**src/rtl/sprite_anim_ctrl_pkg.sv**
```systemverilog
// Shared encodings for the fighter animation path: request codes,
// sprite ROM select codes and the per-player sequencer state.
package sprite_anim_ctrl_pkg;

  localparam int unsigned CNT_W = 8;

  localparam logic [3:0] REQ_IDLE  = 4'd0;
  localparam logic [3:0] REQ_FWD   = 4'd1;
  localparam logic [3:0] REQ_BACK  = 4'd2;
  localparam logic [3:0] REQ_ATK   = 4'd3;
  localparam logic [3:0] REQ_DIR   = 4'd4;
  localparam logic [3:0] REQ_BLOCK = 4'd5;

  typedef enum logic [3:0] {
    SEL_IDLE     = 4'd0,
    SEL_WALK     = 4'd1,
    SEL_WALKBACK = 4'd2,
    SEL_ATKSTART = 4'd3,
    SEL_ATKEND   = 4'd4,
    SEL_ATKPULL  = 4'd5,
    SEL_BLOCK    = 4'd6,
    SEL_DIRSTART = 4'd7,
    SEL_DIREND   = 4'd8,
    SEL_DIRPULL  = 4'd9,
    SEL_GOTHIT   = 4'd10
  } sel_e;

  typedef enum logic [2:0] {
    SEQ_IDLE_MOVE,
    SEQ_ATK_START,
    SEQ_ATK_END,
    SEQ_ATK_PULL,
    SEQ_DIR_START,
    SEQ_DIR_END,
    SEQ_DIR_PULL,
    SEQ_HIT
  } seq_state_e;

  function automatic logic is_attack(input seq_state_e st);
    return (st != SEQ_IDLE_MOVE) && (st != SEQ_HIT);
  endfunction

  // In IDLE_MOVE the pose mirrors the movement request; bad codes show idle.
  function automatic sel_e sel_for_state(input seq_state_e st, input logic [3:0] req);
    sel_e s;
    s = SEL_IDLE;
    case (st)
      SEQ_IDLE_MOVE: begin
        case (req)
          REQ_FWD:   s = SEL_WALK;
          REQ_BACK:  s = SEL_WALKBACK;
          REQ_BLOCK: s = SEL_BLOCK;
          default:   s = SEL_IDLE;
        endcase
      end
      SEQ_ATK_START: s = SEL_ATKSTART;
      SEQ_ATK_END:   s = SEL_ATKEND;
      SEQ_ATK_PULL:  s = SEL_ATKPULL;
      SEQ_DIR_START: s = SEL_DIRSTART;
      SEQ_DIR_END:   s = SEL_DIREND;
      SEQ_DIR_PULL:  s = SEL_DIRPULL;
      SEQ_HIT:       s = SEL_GOTHIT;
      default:       s = SEL_IDLE;
    endcase
    return s;
  endfunction

endpackage

```
**src/rtl/sprite_anim_ctrl_seq.sv**
```systemverilog
// Per-player animation sequencer: attack/directional phase timing and
// got-hit override, all state committed only on frame_tick.
module sprite_seq
  import sprite_anim_ctrl_pkg::*;
#(
  parameter int unsigned HOLD_START = 4,
  parameter int unsigned HOLD_END   = 3,
  parameter int unsigned HOLD_PULL  = 5,
  parameter int unsigned HOLD_HIT   = 8
) (
  input  logic       clk,
  input  logic       rst,
  input  logic       frame_tick,
  input  logic [3:0] i_req,
  input  logic       i_hit,
  output logic [3:0] o_sel,
  output logic       o_busy,
  output logic       o_atk_nxt
);

  localparam logic [CNT_W-1:0] LD_START = CNT_W'(HOLD_START - 1);
  localparam logic [CNT_W-1:0] LD_END   = CNT_W'(HOLD_END - 1);
  localparam logic [CNT_W-1:0] LD_PULL  = CNT_W'(HOLD_PULL - 1);
  localparam logic [CNT_W-1:0] LD_HIT   = CNT_W'(HOLD_HIT - 1);

  seq_state_e       r_state;
  seq_state_e       w_state_nxt;
  seq_state_e       w_idle_state;
  logic [CNT_W-1:0] r_cnt;
  logic [CNT_W-1:0] w_cnt_nxt;
  logic [CNT_W-1:0] w_idle_cnt;
  logic [CNT_W-1:0] w_cnt_dec;
  logic             r_hit_pend;
  logic             w_hit;
  logic             w_cnt_zero;
  logic [3:0]       r_sel;
  logic             r_busy;

  assign w_hit      = r_hit_pend | i_hit;
  assign w_cnt_zero = (r_cnt == '0);
  assign w_cnt_dec  = r_cnt - CNT_W'(1);

  // Where the sequencer lands when free to act on req (idle or hit expiry).
  always_comb begin
    w_idle_state = SEQ_IDLE_MOVE;
    w_idle_cnt   = '0;
    if (i_req == REQ_ATK) begin
      w_idle_state = SEQ_ATK_START;
      w_idle_cnt   = LD_START;
    end else if (i_req == REQ_DIR) begin
      w_idle_state = SEQ_DIR_START;
      w_idle_cnt   = LD_START;
    end
  end

  always_comb begin
    w_state_nxt = r_state;
    w_cnt_nxt   = r_cnt;
    if (w_hit) begin
      w_state_nxt = SEQ_HIT;
      w_cnt_nxt   = LD_HIT;
    end else begin
      case (r_state)
        SEQ_IDLE_MOVE: begin
          w_state_nxt = w_idle_state;
          w_cnt_nxt   = w_idle_cnt;
        end
        SEQ_ATK_START, SEQ_DIR_START: begin
          if (w_cnt_zero) begin
            w_state_nxt = (r_state == SEQ_ATK_START) ? SEQ_ATK_END : SEQ_DIR_END;
            w_cnt_nxt   = LD_END;
          end else begin
            w_cnt_nxt   = w_cnt_dec;
          end
        end
        SEQ_ATK_END, SEQ_DIR_END: begin
          if (w_cnt_zero) begin
            w_state_nxt = (r_state == SEQ_ATK_END) ? SEQ_ATK_PULL : SEQ_DIR_PULL;
            w_cnt_nxt   = LD_PULL;
          end else begin
            w_cnt_nxt   = w_cnt_dec;
          end
        end
        SEQ_ATK_PULL, SEQ_DIR_PULL: begin
          if (w_cnt_zero) begin
            w_state_nxt = SEQ_IDLE_MOVE;
            w_cnt_nxt   = '0;
          end else begin
            w_cnt_nxt   = w_cnt_dec;
          end
        end
        SEQ_HIT: begin
          if (w_cnt_zero) begin
            w_state_nxt = w_idle_state;
            w_cnt_nxt   = w_idle_cnt;
          end else begin
            w_cnt_nxt   = w_cnt_dec;
          end
        end
        default: begin
          w_state_nxt = SEQ_IDLE_MOVE;
          w_cnt_nxt   = '0;
        end
      endcase
    end
  end

  always_ff @(posedge clk or posedge rst) begin
    if (rst) begin
      r_state    <= SEQ_IDLE_MOVE;
      r_cnt      <= '0;
      r_hit_pend <= 1'b0;
      r_sel      <= SEL_IDLE;
      r_busy     <= 1'b0;
    end else if (frame_tick) begin
      r_state    <= w_state_nxt;
      r_cnt      <= w_cnt_nxt;
      r_hit_pend <= 1'b0;
      r_sel      <= sel_for_state(w_state_nxt, i_req);
      r_busy     <= (w_state_nxt != SEQ_IDLE_MOVE);
    end else if (i_hit) begin
      r_hit_pend <= 1'b1;
    end
  end

  assign o_sel     = r_sel;
  assign o_busy    = r_busy;
  assign o_atk_nxt = is_attack(w_state_nxt);

endmodule

```
**src/rtl/sprite_anim_ctrl.sv**
```systemverilog
// Two-player sprite animation controller: one sequencer per fighter plus
// the draw-priority register that favours whoever is attacking alone.
module sprite_anim_ctrl
  import sprite_anim_ctrl_pkg::*;
#(
  parameter int unsigned HOLD_START = 4,
  parameter int unsigned HOLD_END   = 3,
  parameter int unsigned HOLD_PULL  = 5,
  parameter int unsigned HOLD_HIT   = 8
) (
  input  logic       clk,
  input  logic       rst,
  input  logic       frame_tick,
  input  logic [3:0] req1,
  input  logic [3:0] req2,
  input  logic       hit1,
  input  logic       hit2,
  output logic [3:0] sel1,
  output logic [3:0] sel2,
  output logic       busy1,
  output logic       busy2,
  output logic       top1
);

  logic w_atk1;
  logic w_atk2;
  logic r_top1;

  sprite_seq #(
    .HOLD_START(HOLD_START),
    .HOLD_END  (HOLD_END),
    .HOLD_PULL (HOLD_PULL),
    .HOLD_HIT  (HOLD_HIT)
  ) u_p1 (
    .clk       (clk),
    .rst       (rst),
    .frame_tick(frame_tick),
    .i_req     (req1),
    .i_hit     (hit1),
    .o_sel     (sel1),
    .o_busy    (busy1),
    .o_atk_nxt (w_atk1)
  );

  sprite_seq #(
    .HOLD_START(HOLD_START),
    .HOLD_END  (HOLD_END),
    .HOLD_PULL (HOLD_PULL),
    .HOLD_HIT  (HOLD_HIT)
  ) u_p2 (
    .clk       (clk),
    .rst       (rst),
    .frame_tick(frame_tick),
    .i_req     (req2),
    .i_hit     (hit2),
    .o_sel     (sel2),
    .o_busy    (busy2),
    .o_atk_nxt (w_atk2)
  );

  // Priority follows the post-tick states so it updates with the selects.
  always_ff @(posedge clk or posedge rst) begin
    if (rst) begin
      r_top1 <= 1'b1;
    end else if (frame_tick) begin
      if (w_atk1 && !w_atk2) begin
        r_top1 <= 1'b1;
      end else if (!w_atk1 && w_atk2) begin
        r_top1 <= 1'b0;
      end
    end
  end

  assign top1 = r_top1;

endmodule

```
**config.mk**
```make
export PLATFORM = asap7
export DESIGN_NAME = sprite_anim_ctrl
export DESIGN_NICKNAME = d
export VERILOG_FILES = /design/src/rtl/sprite_anim_ctrl_pkg.sv /design/src/rtl/sprite_anim_ctrl_seq.sv /design/src/rtl/sprite_anim_ctrl.sv
export SDC_FILE = /design/constraint.sdc
export NUM_CORES = 1
export LEC_CHECK = 0
export BUFFER_PORTS_ARGS = -buffer_cell BUFx2_ASAP7_75t_R
export CORE_MARGIN = 1
export CORE_UTILIZATION = 45
export CORNER = BC
export CTS_BUF_LIST = BUFx2_ASAP7_75t_R BUFx4_ASAP7_75t_R BUFx8_ASAP7_75t_R
export DETAILED_ROUTE_END_ITERATION = 16
export PLACE_DENSITY = 0.67
export SETUP_SLACK_MARGIN = 20.0
export SLEW_MARGIN = 20
export SYNTH_ARGS = -nofsm -noshare
export SYNTH_HDL_FRONTEND = slang
export SYNTH_SLANG_ARGS = --single-unit
```
**constraint.sdc**
```tcl
# times in ps, capacitances in fF
create_clock -name clk -period 392 [get_ports clk]
set_input_delay 19.6 -clock clk [delete_from_list [all_inputs] [get_ports clk]]
set_output_delay 19.6 -clock clk [all_outputs]
set_load 2 [all_outputs]
```
[Yosys cells after proc, flatten, opt, wreduce, memory -nomap -nowiden]
Cells that the tools add are included.
Storage, ports and cells
  flip-flop bits (word level): 35
  output and inout port bits: 11
  word-level logic and storage cells: 125
Operators by class
  $add $sub $neg: 2
  equal/unequal tests: 40
  multiplexer cells: 46
  bitwise operators: 2
  reduce and logical (&&, ||, !) cells: 24
Operators with widths (count)
  $mux 8: 12
  $pmux 8 s5: 2
  $pmux 4 s8: 2
  $mux 3: 18
  $eq 3x3->1 const B: 16
  $pmux 3 s5: 2
  $eq 3x2->1 const B: 8
  $pmux 3 s3: 2
  $eq 4x2->1 const B: 4
  $eq 4x3->1 const B: 4
  $logic_not 8->1: 2
  $sub 8x1->8 const B: 2
  $eq 3x1->1 const B: 4
  $logic_not 3->1: 4
  $reduce_or 2->1: 6
  $eq 4x1->1 const B: 2
  $mux 1: 6
  $ne 3x3->1 const B: 2
  $reduce_bool 2->1: 3
  $reduce_bool 3->1: 2
  $logic_and 1x1->1: 4
  $mux 2: 2
  $logic_not 1->1: 2
  $or 1x1->1: 2
  $reduce_and 2->1: 1

[Longest topological paths before layout]
  depth after elaboration: 12
  depth in mapped cells: 9
  depth with buffers taken out: 7

[Cells and area by module]
A second synthesis with hierarchy kept.
Unflattened totals
  cells, all modules: 282
  area total of the unflattened synthesis: 37.019 µm²
Modules (own cells, without submodules)
  sprite_seq (u_p1): instances 1, cells each 138, area each 18.385 µm², seq. area each 6.444 µm²
  sprite_seq (u_p2): instances 1, cells each 136, area each 17.729 µm², seq. area each 6.444 µm²
  sprite_anim_ctrl: instances 1, cells each 8, area each 0.904 µm², seq. area each 0.379 µm²

[Least setup slack after synthesis]
OpenSTA, ideal clock, no wires.
  kind: reg-to-reg
  start point: register u_p1.r_cnt[0]
  end point: register r_top1, in the netlist top1
  data arrival time: 235.0 ps
  data required time: 386.8 ps
  path slack: 151.8 ps
  cell stages (with the launch flop): 10
  path buffers: 2
  period minus slack after synthesis: 240.2 ps
  cells stage by stage: DFFASRHQNx1 > AND4x1 > BUFx6f > AND2x4 > OA211x2 > OR4x1 > BUFx6f > OR3x1 > OA211x2 > AO21x2
On the way
  longest elaborated chain between the ends: 10
Ends and longest elaborated chain
  start: declaration: RTL line sprite_anim_ctrl_seq.sv:29  | logic [CNT_W-1:0] r_cnt;
  start signal: assignment: RTL line sprite_anim_ctrl_seq.sv:117  | r_cnt <= w_cnt_nxt;
  $logic_not 8->1 (*): RTL line sprite_anim_ctrl_seq.sv:40  | assign w_cnt_zero = (r_cnt == '0);
  $mux 3, on equally long branches
  $pmux 3 s5 (*): RTL line sprite_anim_ctrl_seq.sv:63  | case (r_state)
  $mux 3 (*): RTL line sprite_anim_ctrl_seq.sv:59  | if (w_hit) begin
  $ne 3x3->1 or $reduce_bool 3->1 (tied branches): RTL line sprite_anim_ctrl_pkg.sv:40  | return (st != SEQ_IDLE_MOVE) && (st != SEQ_HIT);
  $logic_and 1x1->1 (*): RTL line sprite_anim_ctrl_pkg.sv:40
  $logic_not 1->1: RTL line sprite_anim_ctrl.sv:68  | end else if (!w_atk1 && w_atk2) begin
  $logic_and 1x1->1: RTL line sprite_anim_ctrl.sv:68
  $reduce_bool 2->1 (no source line)
  $reduce_and 2->1 (no source line)
  end signal: assignment: RTL line sprite_anim_ctrl.sv:64  | r_top1 <= 1'b1;
  end signal: assignment: RTL line sprite_anim_ctrl.sv:67  | r_top1 <= 1'b1;
  end signal: assignment: RTL line sprite_anim_ctrl.sv:69  | r_top1 <= 1'b0;
  end: declaration: RTL line sprite_anim_ctrl.sv:27  | logic r_top1;
Every way passes the cells marked *; elsewhere a longest branch is shown, timed or not.
A chain may end at the register's enable or synchronous reset.

[Worst setup path after layout]
Ends and elaborated chain as after synthesis.

==> flow_summary.yaml <==
critical_path:
  cp-end-kind: "flip-flop"
  worstPathMaxFanout: 9
  critical-path-max-stage-delay_ps: 58
  worstPathArrival_ps: 301
  cp_num_buf_inv: 0
  crit_family: "simple AND/OR/NAND/NOR gates"
  cp-start-kind: "flip-flop"
  crit_top_cell: "OA211x2"
  required_ps: 428
  cp_slowest_cell: "DFFASRHQNx1"
  critical_path_class: "flip-flop to flip-flop"
  worstPathCellList: "AND4x1 > AND2x4 > OA211x2 > OR4x1 > OR3x1 > OA211x2 > AO21x2"
sta:
  setup_tns_ps: 0
  report.final.slew_viol_count: 0
  max_freq_mhz: 3770
  rsz0062_at_grt: "false"
  worstMarginPinSlew_ps: 174
  clock_skew_ps: 4.02
  setup-violations-final: 0
  fin_crit_ps: 265
  post-route-period-util: 0.676
  hold_viol_final: 0
  max-slew-margin-rel: 0.456
clocking:
  worstSkewPairLatency_ps: 38
  ctsResizeCount: 0
  ctsHoldBuffers: 0
  h-tree-depth: 2
  tritoncts: "done"
  clk_path_buf_depth: 2
  cts_setup_buffers: 0
  clock_sinks: 35
  cts_root_buffer: "BUFx2"
  cts_buffers: 5
  clk_pin_slew_ps: 22
grt:
  grt_usage: 0.0650
  grt_pass1_vias: 2317
  overflow: 0
  grt_start_max_net_pins: 30
  grt_pass1_wl_um: 1040
status:
  status: "finished, final reports clean"
die:
  dieArea_um2: 119
  fp.dieW_um: 10.9
  rows: 32
  core-area_um2: 76.5
  pin_count: 24
  die_y_um: 10.9
  start_util: 0.466
logic_synthesis:
  synth.largest_area_cell: "DFFASRHQNx1"
  ys_seq_area_frac: 0.372
  ys_seq_elements: 35
  synth.most_common_cell: "DFFASRHQNx1"
  async_flop_share: 1.00
  synthTopCellsByArea: "DFFASRHQNx1 (37%), NAND2x1 (6.1%), AO21x1 (5.9%)"
  ys_types: 38
  synth-warning-count: 1
  synth.top_cell.area_share: 0.372
  syn-instance-count: 272
  synth_common_cells: "DFFASRHQNx1 (35), INVx1 (34), NAND2x1 (25)"
  syn-mean-instance-area_um2: 0.131
  syn_area_um2: 35.6
  synthFlopType: "DFFASRHQNx1"
routing:
  wl_per_cell_um: 1.56
  route.detailed.drc: 0
  drtIter0Drc: 48
  drt-total-wl_um: 607
  dr.pass1.iters: 3
  ant_nets: 0
  post_drt_via_cell_ratio: 6.59
  vias: 2558
power:
  finalPower_w: 0.000222
  leakage_nw: 22.4
  peakVddDrop_mv: 2.08
  power_density_nw_per_um2: 5530
layout:
  area_delta_synth_final_pct: 12.9
  nFillCells: 437
  fin_area_um2: 40.3
  nets: 337
  num_antenna_cells: 0
  drive_gt1_frac: 0.272
run:
  drv_cap: 0
placed_design:
  gp_congestion: 0.554
  dpl.hpwl_um: 449
  portBuffers: 23
  dpl_cell_area_um2: 39.7
hold_path:
  hold_class: "input pin to flip-flop"
cells by family (layout without fill, tap and decap cells):
family,count (synthesis),count (layout),synth area share
XOR/XNOR,4,4,0.0180
buffers and inverters,47,65,0.0728
AO/OA/AOI/OAI,82,82,0.260
other,1,35,0.00123
AND/OR/NAND/NOR,103,103,0.276
flip-flops,35,35,0.372
tightest hold or removal path: cells and delay by family:
| family | cells | cell delay (ps) |
|---|---|---|
| and+or+nand+nor | 2 | 29 |
| buffers and inverters | 2 | 16 |
flip-flops by register name, summed over array words and instances, names as in the netlist, 3 cells and up:
name / flops
u_p1.r_cnt: 8
u_p1.r_state: 3
u_p2.r_state: 3
u_p1.o_sel: 4
u_p2.o_sel: 4
u_p2.r_cnt: 8
routing by layer:
layer / global-route usage / wire (um) / vias to the layer above
M1: - / - / 1010
M2: 0.151 / 251 / 1449
M3: 0.133 / 314 / 81
M4: 0.0181 / 31 / 18
M5: 0.0139 / 10 / 0
M6: 0 / 0 / 0
M7: 0 / 0 / -
per-stage QoR:
step	utilization	setup slack (ps)	hold slack, ps	instances
global placement	0.518	131	37.2	381
global route	0.526	120	12.4	388
detailed placement	0.518	130	37.5	381
CTS	0.526	128	12.6	388
floorplan	-	152	35.6	306
finish	0.526	127	13.8	388
layout make-up:
type / count / area (um^2) / area share
clock inverter: 1 / 0.0583 / 0.00145
sequential: 35 / 13.3 / 0.330
clock buffer: 6 / 0.539 / 0.0134
timing repair buffer: 24 / 1.76 / 0.0438
multi-input combinational: 189 / 19.7 / 0.490
tie: 35 / 1.53 / 0.0380
tap: 64 / 1.87 / 0.0464
inverter: 34 / 1.49 / 0.0369
report_power, final:
part	internal [W]	switching, W	total, W
Sequential	0.000102	0.00000393	0.000106
Combinational	0.0000168	0.0000253	0.0000421
Clock	0.0000295	0.0000450	0.0000746
cell usage in the layout (no fill, tap or decap), types with 2 or more instances in the layout:
cell / n
AOI22x1: 2
NAND2x1: 25
AO221x1: 3
OA211x2: 7
AND4x1: 4
OA22x2: 2
NOR2x1: 8
XNOR2x2: 2
BUFx2: 28
OR3x1: 14
OR4x1: 7
TIEHIx1: 35
INVx1: 34
OAI21x1: 3
NAND3x1: 3
DFFASRHQNx1: 35
AOI211x1: 2
OAI22x1: 5
XOR2x2: 2
AO21x1: 24
AOI21x1: 11
AND3x1: 16
AND2x2: 14
OA21x2: 18
OR2x2: 6
final timing paths:
kind	start	endpoint	slack (ps)	cells past startpoint
setup / recovery	u_p1.r_cnt[0]	top1	127	7
hold / removal	hit2	u_p2.r_hit_pend	14	4
setup reg to reg	u_p1.r_cnt[0]	top1	127	7
hold reg to reg	u_p1.r_cnt[7]	u_p1.r_cnt[7]	37	1
max in group asynchronous	rst	top1	297	3
min in group asynchronous	rst	u_p2.r_cnt[3]	17	2
(Power assumes the default switching activity.)
